File: config.mk
export PLATFORM = ihp-sg13g2
export DESIGN_NAME = instr_fetch_stage_flat
export DESIGN_NICKNAME = d
export VERILOG_FILES = /design/src/rtl/instr_fetch_stage_pkg.sv /design/src/rtl/instr_fetch_stage_if.sv /design/src/rtl/instr_fetch_stage_branch_target_calc.sv /design/src/rtl/instr_fetch_stage.sv /design/src/flat_wrapper.sv
export SDC_FILE = /design/constraint.sdc
export NUM_CORES = 1
export LEC_CHECK = 0
export BUFFER_PORTS_ARGS = -buffer_cell sg13g2_buf_1
export CORE_MARGIN = 17
export CORE_UTILIZATION = 45
export CTS_BUF_LIST = sg13g2_buf_8
export DETAILED_ROUTE_END_ITERATION = 6
export MAX_ROUTING_LAYER = Metal4
export PLACE_DENSITY_LB_ADDON = 0.15
export SLEW_MARGIN = 20
export SYNTH_ARGS = -nofsm -noshare
export SYNTH_HDL_FRONTEND = slang
export SYNTH_SLANG_ARGS = --single-unit
File: constraint.sdc
create_clock -name Clk -period 3.4 [get_ports Clk]
set_input_delay 0.17 -clock Clk [delete_from_list [all_inputs] [get_ports Clk]]
set_output_delay 0.17 -clock Clk [all_outputs]
set_load 0.02 [all_outputs]
File: src/rtl/instr_fetch_stage_pkg.sv
// Shared types and constants for the LEGv8 instruction fetch stage.
package instr_fetch_stage_pkg;

   // Fetch sequencer states.
   typedef enum logic [1:0] {
      FETCH = 2'd0,
      WAIT  = 2'd1,
      HOLD  = 2'd2
   } fetch_state_e;

   // Every LEGv8 instruction is one 32-bit word.
   localparam int INSTR_BYTES = 4;

   // RedirectSel encodings.
   localparam logic BR_PCREL = 1'b0;
   localparam logic BR_REG   = 1'b1;

endpackage : instr_fetch_stage_pkg

File: src/rtl/instr_fetch_stage_if.sv
// Instruction-memory handshake plus the decode-facing instruction bus.
interface instr_fetch_stage_if #(
   parameter int PC_W = 64
);

   logic            ImemReq;
   logic [PC_W-1:0] ImemAddr;
   logic            ImemGnt;
   logic            ImemRespValid;
   logic [31:0]     ImemRespData;
   logic            InstrValid;
   logic [31:0]     Instr;
   logic [PC_W-1:0] InstrPC;
   logic            DecodeReady;

   // Fetch stage side.
   modport master (
      output ImemReq, ImemAddr, InstrValid, Instr, InstrPC,
      input  ImemGnt, ImemRespValid, ImemRespData, DecodeReady
   );

   // Memory / decode side.
   modport slave (
      input  ImemReq, ImemAddr, InstrValid, Instr, InstrPC,
      output ImemGnt, ImemRespValid, ImemRespData, DecodeReady
   );

endinterface : instr_fetch_stage_if

File: src/rtl/instr_fetch_stage_branch_target_calc.sv
// Redirect target calculation: PC-relative (BrPC + BusImm*4) or register
// target with the low two bits forced to zero and flagged if they were set.
module branch_target_calc
   import instr_fetch_stage_pkg::*;
#(
   parameter int PC_W = 64
) (
   input  logic            redirect_sel,
   input  logic [PC_W-1:0] br_pc,
   input  logic [PC_W-1:0] bus_imm,
   input  logic [PC_W-1:0] br_reg,
   output logic [PC_W-1:0] target,
   output logic            misaligned
);

   // Select the target; additions wrap silently modulo 2^PC_W.
   always_comb begin
      target     = br_pc;
      misaligned = 1'b0;
      case (redirect_sel)
         BR_PCREL: begin
            target     = br_pc + {bus_imm[PC_W-3:0], 2'b00};
            misaligned = 1'b0;
         end
         BR_REG: begin
            target = {br_reg[PC_W-1:2], 2'b00};
            if (br_reg[1:0] != 2'b00) begin
               misaligned = 1'b1;
            end else begin
               misaligned = 1'b0;
            end
         end
         default: begin
            target     = br_pc;
            misaligned = 1'b0;
         end
      endcase
   end

endmodule : branch_target_calc

File: src/rtl/instr_fetch_stage.sv
// LEGv8 instruction fetch stage: holds the PC, runs a single-outstanding
// request/grant/response fetch, presents the word to decode and handles
// branch/register redirects including squash of an in-flight fetch.
module instr_fetch_stage
   import instr_fetch_stage_pkg::*;
#(
   parameter logic [63:0] RESET_PC = 64'h0,
   parameter int          PC_W     = 64
) (
   input  logic                   Clk,
   input  logic                   Reset_n,
   instr_fetch_stage_if.master    bus,
   input  logic                   Redirect,
   input  logic                   RedirectSel,
   input  logic [PC_W-1:0]        BrPC,
   input  logic [PC_W-1:0]        BusImm,
   input  logic [PC_W-1:0]        BrReg,
   output logic                   AlignFault
);

   fetch_state_e    state_r,       state_next_s;
   logic [PC_W-1:0] pc_r,          pc_next_s;
   logic [PC_W-1:0] req_pc_r,      req_pc_next_s;
   logic [31:0]     instr_r,       instr_next_s;
   logic [PC_W-1:0] instr_pc_r,    instr_pc_next_s;
   logic            instr_valid_r, instr_valid_next_s;
   logic            squash_r,      squash_next_s;
   logic            align_fault_r, align_fault_next_s;
   logic            imem_req_s;
   logic [PC_W-1:0] target_s;
   logic            target_misaligned_s;

   branch_target_calc #(.PC_W(PC_W)) u_branch_target_calc (
      .redirect_sel (RedirectSel),
      .br_pc        (BrPC),
      .bus_imm      (BusImm),
      .br_reg       (BrReg),
      .target       (target_s),
      .misaligned   (target_misaligned_s)
   );

   // Next-state logic; a redirect overrides every normal transition.
   always_comb begin
      state_next_s       = state_r;
      pc_next_s          = pc_r;
      req_pc_next_s      = req_pc_r;
      instr_next_s       = instr_r;
      instr_pc_next_s    = instr_pc_r;
      instr_valid_next_s = instr_valid_r;
      squash_next_s      = squash_r;
      align_fault_next_s = 1'b0;
      imem_req_s         = 1'b0;

      if (Redirect) begin
         align_fault_next_s = target_misaligned_s;
      end else begin
         align_fault_next_s = 1'b0;
      end

      case (state_r)
         FETCH: begin
            if (Redirect) begin
               // Request gated off so no grant can race the new PC.
               imem_req_s   = 1'b0;
               pc_next_s    = target_s;
               state_next_s = FETCH;
            end else begin
               imem_req_s = 1'b1;
               if (bus.ImemGnt) begin
                  req_pc_next_s = pc_r;
                  state_next_s  = WAIT;
               end else begin
                  state_next_s = FETCH;
               end
            end
         end
         WAIT: begin
            if (bus.ImemRespValid) begin
               if (Redirect) begin
                  pc_next_s     = target_s;
                  squash_next_s = 1'b0;
                  state_next_s  = FETCH;
               end else if (squash_r) begin
                  squash_next_s = 1'b0;
                  state_next_s  = FETCH;
               end else begin
                  instr_next_s       = bus.ImemRespData;
                  instr_pc_next_s    = req_pc_r;
                  instr_valid_next_s = 1'b1;
                  pc_next_s          = req_pc_r + PC_W'(INSTR_BYTES);
                  state_next_s       = HOLD;
               end
            end else begin
               if (Redirect) begin
                  // Response still owed; remember to drop it.
                  pc_next_s     = target_s;
                  squash_next_s = 1'b1;
               end else begin
                  squash_next_s = squash_r;
               end
               state_next_s = WAIT;
            end
         end
         HOLD: begin
            if (Redirect) begin
               pc_next_s          = target_s;
               instr_valid_next_s = 1'b0;
               state_next_s       = FETCH;
            end else if (bus.DecodeReady) begin
               instr_valid_next_s = 1'b0;
               state_next_s       = FETCH;
            end else begin
               state_next_s = HOLD;
            end
         end
         default: begin
            instr_valid_next_s = 1'b0;
            squash_next_s      = 1'b0;
            state_next_s       = FETCH;
         end
      endcase
   end

   // State and datapath registers.
   always_ff @(posedge Clk or negedge Reset_n) begin
      if (!Reset_n) begin
         state_r       <= FETCH;
         pc_r          <= RESET_PC[PC_W-1:0];
         req_pc_r      <= {PC_W{1'b0}};
         instr_r       <= 32'h0;
         instr_pc_r    <= {PC_W{1'b0}};
         instr_valid_r <= 1'b0;
         squash_r      <= 1'b0;
         align_fault_r <= 1'b0;
      end else begin
         state_r       <= state_next_s;
         pc_r          <= pc_next_s;
         req_pc_r      <= req_pc_next_s;
         instr_r       <= instr_next_s;
         instr_pc_r    <= instr_pc_next_s;
         instr_valid_r <= instr_valid_next_s;
         squash_r      <= squash_next_s;
         align_fault_r <= align_fault_next_s;
      end
   end

   assign bus.ImemReq    = imem_req_s;
   assign bus.ImemAddr   = pc_r;
   assign bus.InstrValid = instr_valid_r;
   assign bus.Instr      = instr_r;
   assign bus.InstrPC    = instr_pc_r;
   assign AlignFault     = align_fault_r;

endmodule : instr_fetch_stage

File: src/flat_wrapper.sv
// flat-port wrapper written by rule: the top's interface ports become plain ports
module instr_fetch_stage_flat import instr_fetch_stage_pkg::*;
#(
   parameter logic [63:0] RESET_PC = 64'h0,
   parameter int          PC_W     = 64
)
  (Clk, Reset_n, Redirect, RedirectSel, BrPC, BusImm, BrReg, AlignFault, bus_ImemReq, bus_ImemAddr, bus_InstrValid, bus_Instr, bus_InstrPC, bus_ImemGnt, bus_ImemRespValid, bus_ImemRespData, bus_DecodeReady);
  instr_fetch_stage_if #(.PC_W(PC_W)) bus_i ();
  input  logic Clk;
  input  logic Reset_n;
  input  logic Redirect;
  input  logic RedirectSel;
  input  logic [PC_W-1:0] BrPC;
  input  logic [PC_W-1:0] BusImm;
  input  logic [PC_W-1:0] BrReg;
  output logic AlignFault;
  output wire logic [$bits(bus_i.ImemReq)-1:0] bus_ImemReq;
  output wire logic [$bits(bus_i.ImemAddr)-1:0] bus_ImemAddr;
  output wire logic [$bits(bus_i.InstrValid)-1:0] bus_InstrValid;
  output wire logic [$bits(bus_i.Instr)-1:0] bus_Instr;
  output wire logic [$bits(bus_i.InstrPC)-1:0] bus_InstrPC;
  input wire logic [$bits(bus_i.ImemGnt)-1:0] bus_ImemGnt;
  input wire logic [$bits(bus_i.ImemRespValid)-1:0] bus_ImemRespValid;
  input wire logic [$bits(bus_i.ImemRespData)-1:0] bus_ImemRespData;
  input wire logic [$bits(bus_i.DecodeReady)-1:0] bus_DecodeReady;
  assign bus_ImemReq = bus_i.ImemReq;
  assign bus_ImemAddr = bus_i.ImemAddr;
  assign bus_InstrValid = bus_i.InstrValid;
  assign bus_Instr = bus_i.Instr;
  assign bus_InstrPC = bus_i.InstrPC;
  assign bus_i.ImemGnt = bus_ImemGnt;
  assign bus_i.ImemRespValid = bus_ImemRespValid;
  assign bus_i.ImemRespData = bus_ImemRespData;
  assign bus_i.DecodeReady = bus_DecodeReady;
  instr_fetch_stage #(.RESET_PC(RESET_PC), .PC_W(PC_W)) u_core (.Clk(Clk), .Reset_n(Reset_n), .bus(bus_i), .Redirect(Redirect), .RedirectSel(RedirectSel), .BrPC(BrPC), .BusImm(BusImm), .BrReg(BrReg), .AlignFault(AlignFault));
endmodule
==> key figures, run 1 <==
Power
  – Internal power: 6.94 mW
  – Sw Ratio: 0.272
  – Power Density: about 330 nW/um^2
  – Switching Power: ~2.6 mW
  – Power share of the sequential group: 0.587
  – LEAKAGE: 1900 nW
  – Clock power frac: 0.167
  – Max VDD drop: approximately 4.4 mV
  – Comb pwr share: 0.246

Die
  – Chip height: roughly 280 um
  – Die ar.: approximately 76000 um^2
  – Core footprint: ~57000 um^2
  – Starting density of the core: 0.458
  – # rows: 63
  – Die Wd: around 280 um
  – Io pins: approximately 390
  – Tapcell Cnt: 0

Critical path
  – R2R Path End: u_core.bus.ImemAddr[59]
  – Worst path max stage delay: approximately 0.24 ns
  – WP buf/inv: 3
  – Crit end category: flip-flop
  – R2R Setup Slk: 0.24 ns
  – Crit start category: flip-flop
  – Slowest-stage cell, CP: and4_2
  – CP required: 3.55 ns
  – Top cell by count, worst path: nor3_2
  – Delay-heaviest family, CP: simple AND/OR/NAND/NOR gates
  – Critical path, cell by cell: and4_1, nand4_1, nor2_2, and4_1, nand3_1, nor3_2, and3_2, and2_2, and4_2, inv_4, nor3_2, nand4_1, buf_4, buf_1, nor3_2, nand3_1, xor2_1, o21ai_1, a21oi_1, a21oi_1
  – Reg-to-Reg Start: u_core.req_pc_r[5]
  – Critical path fanouts, max: 5
  – CP Data Arrival Time: about 3.3 ns
  – WS Path Type: flip-flop to flip-flop
  – Reg2Reg Depth: 20

Logic synthesis
  – Synthesized instance count: ~1700
  – Dominant synthesized flop cell: dfrbpq_1
  – Dominant cell type by area after synthesis: dfrbpq_1
  – Syn Nets: roughly 1900
  – Yosys reg bits: 229
  – Syn avg cell area: 15.7 um^2
  – Distinct cell type count of the synthesized netlist: 33
  – Share of the synthesized area in the top cell type: 0.427
  – Synthesized area: 26300 um^2
  – Synth area leaders: dfrbpq_1 43%, mux2_1 10%, xnor2_1 6.8%
  – Seq/Total Area, Yosys: 0.427
  – YS warnings: 1

Detailed routing
  – Post-route ant nets: 0
  – Routed WL per cell: ~33 um
  – DR iter-0 viols: 626
  – DRT Metal2 WL: approximately 33000 um
  – Metal4 Wirelength: roughly 1400 um
  – DRC: 0
  – Vias: around 13000
  – DRT Wirelength: between 60000 and 70000 um
  – DR pass1 iterations: 5
  – Vias per cell: ~6.3
  – DR WL Metal3: approximately 32000 um

Finish
  – Share of layout cells above drive strength 1: 0.0294
  – Area added between synthesis and finish: 11.4%
  – Diode count: 0
  – Nets@finish: approximately 2200
  – Design area: between 20000 and 30000 um^2
  – Fill cell count: 3343
  – Non-Filler Instances: between 2000 and 2500
  – Commonest non-fill, non-tap cell in the layout: buf_1
  – Leading cell types in the layout, fill and taps excluded: 512 x buf_1, 229 x dfrbpq_1, 162 x o21ai_1

Clock network
  – # clock sinks: 229
  – CTS max path bufs: 3
  – Post-CTS Hold Buffers: 0
  – CTS buffer count: 38
  – CTS tree: built
  – Root Driver: buf_8
  – Clock slew at reported path FFs: about 0.03 ns
  – Htree depth: 3
  – Skew-Pair Late Insertion Delay: about 0.27 ns

STA
  – Hold Violations, Final: 0
  – Setup Skew: approximately 0.0064 ns
  – # setup viols final: 0
  – RSZ-0062 raised after global routing: no
  – Final slew viol count: 0
  – Measured slew at the worst slew-check pin: 0.602 ns
  – Tcrit/Tclk final: 0.931
  – Rel. slew slack: 0.760
  – Minimum clock period: approximately 3.2 ns
  – Worst hold slack: roughly 0.085 ns
  – Maximum clock rate: 316 MHz
  – Max-fanout violation count: 0

GRT
  – Vias in the first global route: between 10000 and 15000
  – Largest net degree at the start of global routing: 9
  – First-pass GRT wire length: between 90000 and 100000 um
  – Aggregate global-route resource usage: 0.153
  – Overflow after GRT: 0
  – Initial antenna violation count: 0

Hold path
  – Hold_sp: bus_ImemRespData[19]
  – Worst hold path stage count: 2
  – Type of the tightest min-delay check: input pin to flip-flop
  – Hold endpoint: u_core.bus.Instr[19]

Place
  – Buffers on Ports: roughly 390
  – Dpl cell area: around 28000 um^2
  – GP Congestion: roughly 0.69
  – Placed insts: ~2000
  – Hpwl dp: between 50000 and 60000 um

Outcome
  – Status: completed

Job
  – Max_cap viols: 0
## worst max-delay path by stage
| stage | from | end | cells past startpoint |
|---|---|---|---|
| after floorplan | u_core.req_pc_r[4] | u_core.bus.ImemAddr[62] | 26 |
| after global placement | u_core.req_pc_r[5] | u_core.bus.ImemAddr[62] | 18 |
| after detailed placement | u_core.req_pc_r[5] | u_core.bus.ImemAddr[62] | 18 |
| after CTS | u_core.req_pc_r[5] | u_core.bus.ImemAddr[62] | 19 |
| after global routing | u_core.req_pc_r[5] | u_core.bus.ImemAddr[59] | 20 |
| final | u_core.req_pc_r[5] | u_core.bus.ImemAddr[59] | 20 |
## registers in the layout, indices dropped and copies added, names as in the netlist
| register | count |
|---|---|
| u_core.bus.ImemAddr | 64 |
| u_core.bus.InstrPC | 64 |
| u_core.req_pc_r | 64 |
| u_core.bus.Instr | 32 |
| u_core.state_r | 2 |
| u_core.AlignFault | 1 |
| u_core.bus.InstrValid | 1 |
| u_core.squash_r | 1 |
## repair_timing
| item | 4_1_cts | 5_1_grt |
|---|---|---|
| pin swaps | 1 | 6 |
| setup endpoints to repair | 4 | 9 |
| gates resized for setup | 1 | 1 |
| setup buffers | 1 | 8 |
| endpoints found under the hold margin | 0 | 0 |
## layout make-up
cell class / instances / area (um^2) / share of cell area
sequential: 229 / 11200 / 0.383
timing repair buffer: 519 / 3780 / 0.129
clock buffer: 42 / 991 / 0.0338
inverter: 97 / 533 / 0.0182
multi-input combinational: 1120 / 12800 / 0.436
## synth_stat cells (9+ instances only)
cell / instances
nand4_1: 11
a21o_1: 30
inv_1: 96
or2_1: 13
nor2b_1: 17
xor2_1: 57
nor3_1: 34
a22oi_1: 98
nor2_1: 88
o21ai_1: 162
nand2_1: 114
nand3_1: 41
nand2b_1: 12
dfrbpq_1: 229
and3_1: 9
xnor2_1: 124
a21oi_1: 81
buf_1: 207
mux2_1: 149
a221oi_1: 29
and2_1: 25
and4_1: 9
## per-stage QoR
stage	util	total power, mW	setup TNS (ns)	worst slack [ns]
floorplan	-	7.10	0	0.236
global placement	0.492	7.96	-0.00769	-0.00769
detailed placement	0.492	7.99	-0.245	-0.0942
CTS	0.509	9.59	0	0.00644
global route	0.510	9.98	0	0.0389
finish	0.510	9.54	0	0.236
## power groups by stage
stage | clock [mW] | combinational (mW) | sequential [mW]
after detailed placement | 0 | 2.36 | 5.63
after floorplan | 0 | 1.38 | 5.73
after global placement | 0 | 2.35 | 5.61
after global routing | 1.71 | 2.57 | 5.70
final | 1.59 | 2.35 | 5.59
after CTS | 1.61 | 2.37 | 5.60
## logic make-up after synthesis
logic type,count (synthesis),synth area share
buf+inv,321,0.0883
xor+xnor,181,0.0999
flops,229,0.427
simple gates,389,0.127
mux,150,0.104
compound gates,400,0.155
## per-layer routing
| metal | GRT usage | part of all wire | up-vias |
|---|---|---|---|
| Metal1 | - | - | 6496 |
| Metal2 | 0.261 | 0.50 | 5911 |
| Metal3 | 0.190 | 0.48 | 215 |
| Metal4 | 0 | 0.021 | 0 |
| Metal5 | - | 0 | - |
(Power assumes the default switching activity.)
==> run 2, diff against run 1 <==
--- a/config.mk
+++ b/config.mk
@@ -8,10 +8,12 @@
 export BUFFER_PORTS_ARGS = -buffer_cell sg13g2_buf_1
 export CORE_MARGIN = 17
 export CORE_UTILIZATION = 45
-export CTS_BUF_LIST = sg13g2_buf_8
+export CTS_BUF_LIST = sg13g2_buf_4
 export DETAILED_ROUTE_END_ITERATION = 6
 export MAX_ROUTING_LAYER = Metal4
 export PLACE_DENSITY_LB_ADDON = 0.15
+export RECOVER_POWER = 100
+export SKIP_LAST_GASP = 1
 export SLEW_MARGIN = 20
 export SYNTH_ARGS = -nofsm -noshare
 export SYNTH_HDL_FRONTEND = slang
==> run 2 against run 1 <==
Compared with the run above:
- fmax hardly changed
- non-clock buffer count up 40
- clock-buffer cell count increased by 15
- worst setup slack got worse by 0.0011 ns
- critical path type unchanged
- hold slack got worse by 0.038 ns
- largest power group unchanged
- critical path depth is the same
- via count grew 1.5%
==> key figures, run 2 (synthesis results as in run 1) <==
Power
  – Power Density: 311 nW/um^2 (-4.6%)
  – Max VDD drop: 4.91 mV (+10%)
  – LEAKAGE: 1860 nW (-1.9%)

GRT
  – Overflow after GRT: 0 (unchanged)
  – First-pass GRT wire length: 99600 um (+1.7%)
  – Largest net degree at the start of global routing: 9 (unchanged)
  – Vias in the first global route: 13353 (+1.5%)
  – Aggregate global-route resource usage: 0.156 (+0.00251)
  – Initial antenna violation count: 0 (unchanged)

STA
  – Setup Skew: 0.0284 ns (+0.0220 ns)
  – Max-fanout violation count: 0 (unchanged)
  – Measured slew at the worst slew-check pin: 0.589 ns (-0.0133 ns)
  – # setup viols final: 0 (unchanged)
  – Final WS setup: 0.235 ns (-0.00111 ns)
  – Minimum clock period: 3.16 ns (+0.00111 ns)
  – Tcrit/Tclk final: 0.931 (about the same)
  – Rel. slew slack: 0.765 (+0.00532)
  – Maximum clock rate: 316 MHz (about the same)
  – Hold Violations, Final: 0 (unchanged)
  – Final slew viol count: 0 (unchanged)

Place
  – Placement Setup Slack: -0.0942 ns (unchanged)
  – Hpwl dp: 54100 um (unchanged)
  – Buffers on Ports: 391 (unchanged)
  – GP Congestion: 0.690 (unchanged)

Clock network
  – Skew-Pair Late Insertion Delay: 0.39 ns (+0.12 ns)
  – # clock sinks: 229 (unchanged)
  – CTS max path bufs: 3 (unchanged)
  – CTS tree: built
  – Htree depth: 3 (unchanged)
  – Root Driver: buf_4
  – Clock slew at reported path FFs: 0.05 ns (+0.02 ns)
  – CTS buffer count: 50 (+32%)

Critical path
  – Critical path fanouts, max: 5 (unchanged)
  – CP required: 3.67 ns (+0.12 ns)
  – WS Path Type: flip-flop to flip-flop
  – Crit start category: flip-flop
  – CP Data Arrival Time: 3.43 ns (+0.12 ns)
  – Crit end category: flip-flop

Finish
  – Diode count: 0 (unchanged)
  – Area added between synthesis and finish: 13.8%
  – Nets@finish: 2288 (+2.3%)
  – Fill cell count: 3326 (-0.51%)
  – Post-layout util: 0.521 (+0.0111)
  – FF/Latch Area: 11200 um^2 (unchanged)
  – Leading cell types in the layout, fill and taps excluded: 513 x buf_1, 229 x dfrbpq_1, 162 x o21ai_1
  – Commonest non-fill, non-tap cell in the layout: buf_1
  – Share of layout cells above drive strength 1: 0.0384 (+0.00899)
  – Area of the multi-input gates: 12800 um^2 (unchanged)

Die
  – Core footprint: 57400 um^2 (unchanged)
  – # rows: 63 (unchanged)
  – Die ar.: 76000 um^2 (unchanged)
  – Die Wd: 276 um (unchanged)
  – Tapcell Cnt: 0 (unchanged)
  – Starting density of the core: 0.458 (unchanged)
  – Chip height: 276 um (unchanged)
  – Io pins: 394 (unchanged)

Detailed routing
  – Post-route ant nets: 0 (unchanged)
  – Vias per cell: 6.15 (-2.2%)
  – DRC: 0 (unchanged)
  – DRT Wirelength: 66900 um (+1.8%)
  – DR iter-0 viols: 682 (+8.9%)
  – Vias: 12814 (+1.5%)
  – Routed WL per cell: 32.1 um (-2.0%)
  – DR pass1 iterations: 5 (unchanged)

Job
  – Max_cap viols: 0 (unchanged)

Hold path
  – Type of the tightest min-delay check: input pin to flip-flop

Outcome
  – Status: completed
[run 2: changes by cell type in the layout (fill, tap and decap cells not counted)]
cell	delta
buf_1	+1
buf_2	-2
buf_4	+57
buf_8	-42
dlygate4sd3_1	+41
inv_1	+14
inv_2	+6
inv_4	+2
[run 2: what timing repair did]
action	CTS	global route
setup endpoints to repair	4	9
hold buffers	37	4
setup buffers	1	7
pin swaps	1	5
resized for setup	1	1
endpoints found under the hold margin	36	4
[run 2: layout make-up]
cell class                 count  area share
sequential                   229       0.375
inverter                      97      0.0178
clock buffer                  57      0.0277
timing repair buffer         559       0.149
clock inverter                22     0.00473
multi-input combinational   1120       0.426
[run 2: per-stage QoR]
step	hold WS [ns]	std cells	TNS (ns)	power, mW	instance area (um^2)
detailed placement	0.280	1956	-0.245	7.99	28200
finish	0.0469	2084	0	9.29	29900
global route	0.00716	2084	-0.0408	9.73	29900
global placement	0.272	1956	-0.00769	7.96	28200
floorplan	0.251	1670	0	7.10	26300
CTS	0.00460	2073	0	9.31	29800
[run 2: path summary, 6_finish.rpt]
kind,end,slack (ns),depth (start not counted),startpoint
worst max-delay path,u_core.bus.ImemAddr[59],0.24,20,u_core.req_pc_r[5]
worst min-delay path,u_core.bus.InstrValid,0.05,4,bus_DecodeReady
worst max register to register,u_core.bus.ImemAddr[59],0.24,20,u_core.req_pc_r[5]
worst min register to register,u_core.bus.InstrPC[19],0.29,2,u_core.bus.InstrPC[19]
max in group asynchronous,u_core.req_pc_r[28],2.21,5,Reset_n
min in group asynchronous,u_core.bus.Instr[22],0.11,1,Reset_n
[run 2: power by group]
part	switching (mW)	total, mW	internal, mW
clock	0.677	1.32	0.641
combinational	1.36	2.39	1.03
sequential	0.564	5.59	5.02
total	2.60	9.29	6.69
[run 2: worst max-delay path: stages, from the launching register on]
cell and delay, ns:
dfrbpq_1 0.19, and4_1 0.19, nand4_1 0.16, nor2_2 0.13, and4_1 0.22, nand3_1 0.16
nor3_2 0.16, and3_2 0.23, and2_2 0.15, and4_2 0.24, inv_4 0.04, nor3_2 0.14
nand4_1 0.18, buf_4 0.13, buf_1 0.10, nor3_2 0.14, nand3_1 0.13, xor2_1 0.12
o21ai_1 0.10, a21oi_1 0.05, a21oi_1 0.07
[run 2: routing by layer]
layer	vias up	track usage	routed length, um
Metal1	6620	-	-
Metal2	6004	0.269	34100
Metal3	190	0.190	31700
Metal4	0	0	1130
Metal5	-	-	0
==> run 3, diff against run 2 <==
--- a/config.mk
+++ b/config.mk
@@ -5,6 +5,7 @@
 export SDC_FILE = /design/constraint.sdc
 export NUM_CORES = 1
 export LEC_CHECK = 0
+export ABC_AREA = 1
 export BUFFER_PORTS_ARGS = -buffer_cell sg13g2_buf_1
 export CORE_MARGIN = 17
 export CORE_UTILIZATION = 45
==> run 3 against run 2 <==
Compared with the run above:
- area after synthesis decreased by 4.5%
- final area rose by 6.1%
- via count is 19% higher
- first-iteration DRC count increased by 19%
- largest power group unchanged
- the run now ends with negative setup slack unresolved
==> key figures, run 3 <==
Finish
  – Leading cell types in the layout, fill and taps excluded: 757 x buf_1, 384 x nand2_1, 266 x inv_1
  – Share of layout cells above drive strength 1: 0.0580 (+0.0196)
  – Commonest non-fill, non-tap cell in the layout: buf_1
  – Nets@finish: 2879 (+26%)
  – Fill cell count: 3103 (-6.7%)
  – Non-Filler Instances: 2673 (+28%)
  – Area added between synthesis and finish: 26.5%
  – Diode count: 0 (unchanged)

Logic synthesis
  – Dominant cell type by area after synthesis: dfrbpq_1
  – Most frequent cell after synthesis: nand2_1
  – Dominant synthesized flop cell: dfrbpq_1
  – Syn avg cell area: 13.3 um^2 (-15%)
  – YS warnings: 1 (unchanged)
  – Synth cell count leaders: 393 x nand2_1, 258 x inv_1, 242 x o21ai_1
  – Distinct cell type count of the synthesized netlist: 35 (+6.1%)
  – Share of the synthesized area in the top cell type: 0.447 (+0.0201)
  – Synthesized instance count: 1885 (+13%)
  – Synth area leaders: dfrbpq_1 45%, nand2_1 11%, o21ai_1 8.7%
  – Simple-gate portion of the synthesized area: 0.252 (+0.125)
  – Syn Nets: 2116 (+11%)
  – Synthesized area: 25100 um^2 (-4.5%)
  – Multiplexer share of the synthesized area: 0.0296 (-0.0740)
  – Main combinational cell family by area after synthesis: simple AND/OR/NAND/NOR gates
  – Post-synthesis xor/xnor area fraction: 0.0254 (-0.0745)
  – Yosys reg bits: 229 (unchanged)
  – Post-synthesis compound-gate area fraction: 0.158 (+0.00367)
  – Seq/Total Area, Yosys: 0.447 (+0.0201)

GRT
  – First-pass GRT wire length: 105000 um (+5.3%)
  – Vias in the first global route: 15359 (+15%)
  – Largest net degree at the start of global routing: 9 (unchanged)
  – Overflow after GRT: 0 (unchanged)
  – Initial antenna violation count: 0 (unchanged)
  – Aggregate global-route resource usage: 0.168 (+0.0122)

Clock network
  – # clock sinks: 229 (unchanged)
  – CTS tree: built
  – CTS buffer count: 52 (+4.0%)
  – CTS max path bufs: 3 (unchanged)
  – Htree depth: 3 (unchanged)
  – Skew-Pair Late Insertion Delay: 0.40 ns (about the same)
  – Root Driver: buf_4
  – Clock slew at reported path FFs: 0.04 ns (about the same)

Die
  – # rows: 61 (-3.2%)
  – Tapcell Cnt: 0 (unchanged)
  – Io pins: 394 (unchanged)
  – Die ar.: 73000 um^2 (-3.9%)
  – Starting density of the core: 0.462 (+0.00385)
  – Chip height: 270 um (-2.0%)
  – Core footprint: 54300 um^2 (-5.3%)
  – Die Wd: 270 um (-2.0%)

STA
  – Setup Skew: 0.0342 ns (+0.00575 ns)
  – Rel. slew slack: 0.766 (about the same)
  – # setup viols final: 14 (+14)
  – RSZ-0062 raised after global routing: yes
  – Maximum clock rate: 227 MHz (-28%)
  – Minimum clock period: 4.41 ns (+1.24 ns)
  – Final slew viol count: 0 (unchanged)
  – Max-fanout violation count: 0 (unchanged)
  – Final WS setup: -1.01 ns (-1.24 ns)
  – Tcrit/Tclk final: 1.30 (+0.366)
  – Hold Violations, Final: 0 (unchanged)
  – Measured slew at the worst slew-check pin: 0.587 ns (-0.00137 ns)
  – Worst hold slack: 0.0413 ns (-0.00565 ns)

Detailed routing
  – Routed WL per cell: 26.6 um (-17%)
  – DR iter-0 viols: 814 (+19%)
  – Post-route ant nets: 0 (unchanged)
  – DR pass1 iterations: 5 (unchanged)
  – DRT Wirelength: 71000 um (+6.1%)
  – Vias per cell: 5.68 (-7.6%)
  – DRC: 0 (unchanged)
  – Vias: 15193 (+19%)

Critical path
  – R2R Setup Slk: -1.01 ns (-1.24 ns)
  – R2R Path End: u_core.bus.ImemAddr[8]
  – Crit start category: flip-flop
  – Reg-to-Reg Start: u_core.req_pc_r[3]
  – Reg2Reg Depth: 55 (+180%)
  – Critical path fanouts, max: 2 (-3)
  – CP Data Arrival Time: 4.66 ns (+1.23 ns)
  – Worst path max stage delay: 0.19 ns (-0.05 ns)
  – CP required: 3.65 ns (-0.02 ns)
  – WS Path Type: flip-flop to flip-flop
  – Crit end category: flip-flop
  – Top cell by count, worst path: buf_1
  – Slowest-stage cell, CP: dfrbpq_1

Hold path
  – Type of the tightest min-delay check: input pin to flip-flop
  – Hold_sp: RedirectSel
  – Worst hold path stage count: 3 (-1)
  – Hold endpoint: u_core.AlignFault

Place
  – Hpwl dp: 55500 um (+2.6%)
  – GP Congestion: 0.731 (+5.9%)
  – Placed insts: 2418 (+24%)
  – Buffers on Ports: 391 (unchanged)

Outcome
  – Failing checks: negative setup slack
  – Status: finished, violations left

Power
  – LEAKAGE: 1550 nW (-17%)
  – Max VDD drop: 8.85 mV (+80%)
  – Power Density: 284 nW/um^2 (-8.5%)

Job
  – Max_cap viols: 0 (unchanged)
==> run 3: cell types whose count changed after synthesis, moves of 78 or more <==
cell / change
nor2_1: +78
o21ai_1: +80
mux2_1: -108
xnor2_1: -87
nand2_1: +279
buf_1: -118
inv_1: +162
==> run 3: worst max-delay path by stage <==
stage | startpoint | end | depth (start not counted)
6_report | u_core.req_pc_r[3] | u_core.bus.ImemAddr[8] | 55
5_1_grt | u_core.req_pc_r[4] | u_core.bus.ImemAddr[8] | 55
4_1_cts | u_core.req_pc_r[4] | u_core.bus.ImemAddr[60] | 36
3_5_place_dp | u_core.req_pc_r[4] | u_core.bus.ImemAddr[63] | 44
3_3_place_gp | u_core.req_pc_r[4] | u_core.bus.ImemAddr[63] | 44
2_1_floorplan | u_core.req_pc_r[2] | u_core.bus.ImemAddr[63] | 45
==> run 3: cells by family (layout without fill, tap and decap cells) <==
logic type	Yosys count	after routing
compound gates	420	420
xor+xnor	44	44
buf+inv	358	1146
flops	229	229
mux	41	41
simple gates	793	793
==> run 3: layout make-up <==
type	count	area, um^2	share of cell area
inverter	261	1450	0.0455
clock buffer	57	827	0.0261
timing repair buffer	806	6230	0.196
multi-input combinational	1298	11900	0.374
sequential	229	11200	0.353
clock inverter	22	147	0.00463
==> run 3: power by group <==
| group | total, mW | internal, mW | switching [mW] |
|---|---|---|---|
| sequential | 5.33 | 4.91 | 0.414 |
| combinational | 2.35 | 0.828 | 1.53 |
| clock | 1.35 | 0.642 | 0.703 |
==> run 3: metrics by stage <==
| step | utilization | setup TNS, ns | power, mW | cell area [um^2] | setup slack, ns |
|---|---|---|---|---|---|
| after detailed placement | 0.533 | -3.09 | 7.66 | 28900 | -0.437 |
| after global placement | 0.533 | -2.47 | 7.62 | 28900 | -0.406 |
| after floorplan | - | -1.71 | 6.70 | 25100 | -0.411 |
| after CTS | 0.580 | -6.01 | 9.02 | 31500 | -0.413 |
| final | 0.584 | -7.48 | 9.03 | 31800 | -1.01 |
| after global routing | 0.584 | -13.45 | 9.46 | 31800 | -1.26 |
==> run 3: per-layer routing <==
| layer | up-vias | routed length, um | track usage |
|---|---|---|---|
| Metal4 | 0 | 2990 | 0.00129 |
| Metal3 | 422 | 32500 | 0.202 |
| Metal5 | - | 0 | - |
| Metal1 | 7849 | - | - |
| Metal2 | 6922 | 35500 | 0.292 |
==> run 3: critical path: cells and delay by family, from the launching register on <==
family / cells / cell delay [ns]
AO/OA/AOI/OAI: 1 / 0.10
AND/OR/NAND/NOR: 7 / 0.60
buffers and inverters: 47 / 3.35
flip-flops: 1 / 0.19
==> run 3: timing repair <==
action	4_1_cts	5_1_grt
setup buffers	129	69
hold endpoints to repair	35	1
endpoints found under the setup margin	9	25
gates resized for setup	11	38
pin swaps	16	44
hold buffers	35	1
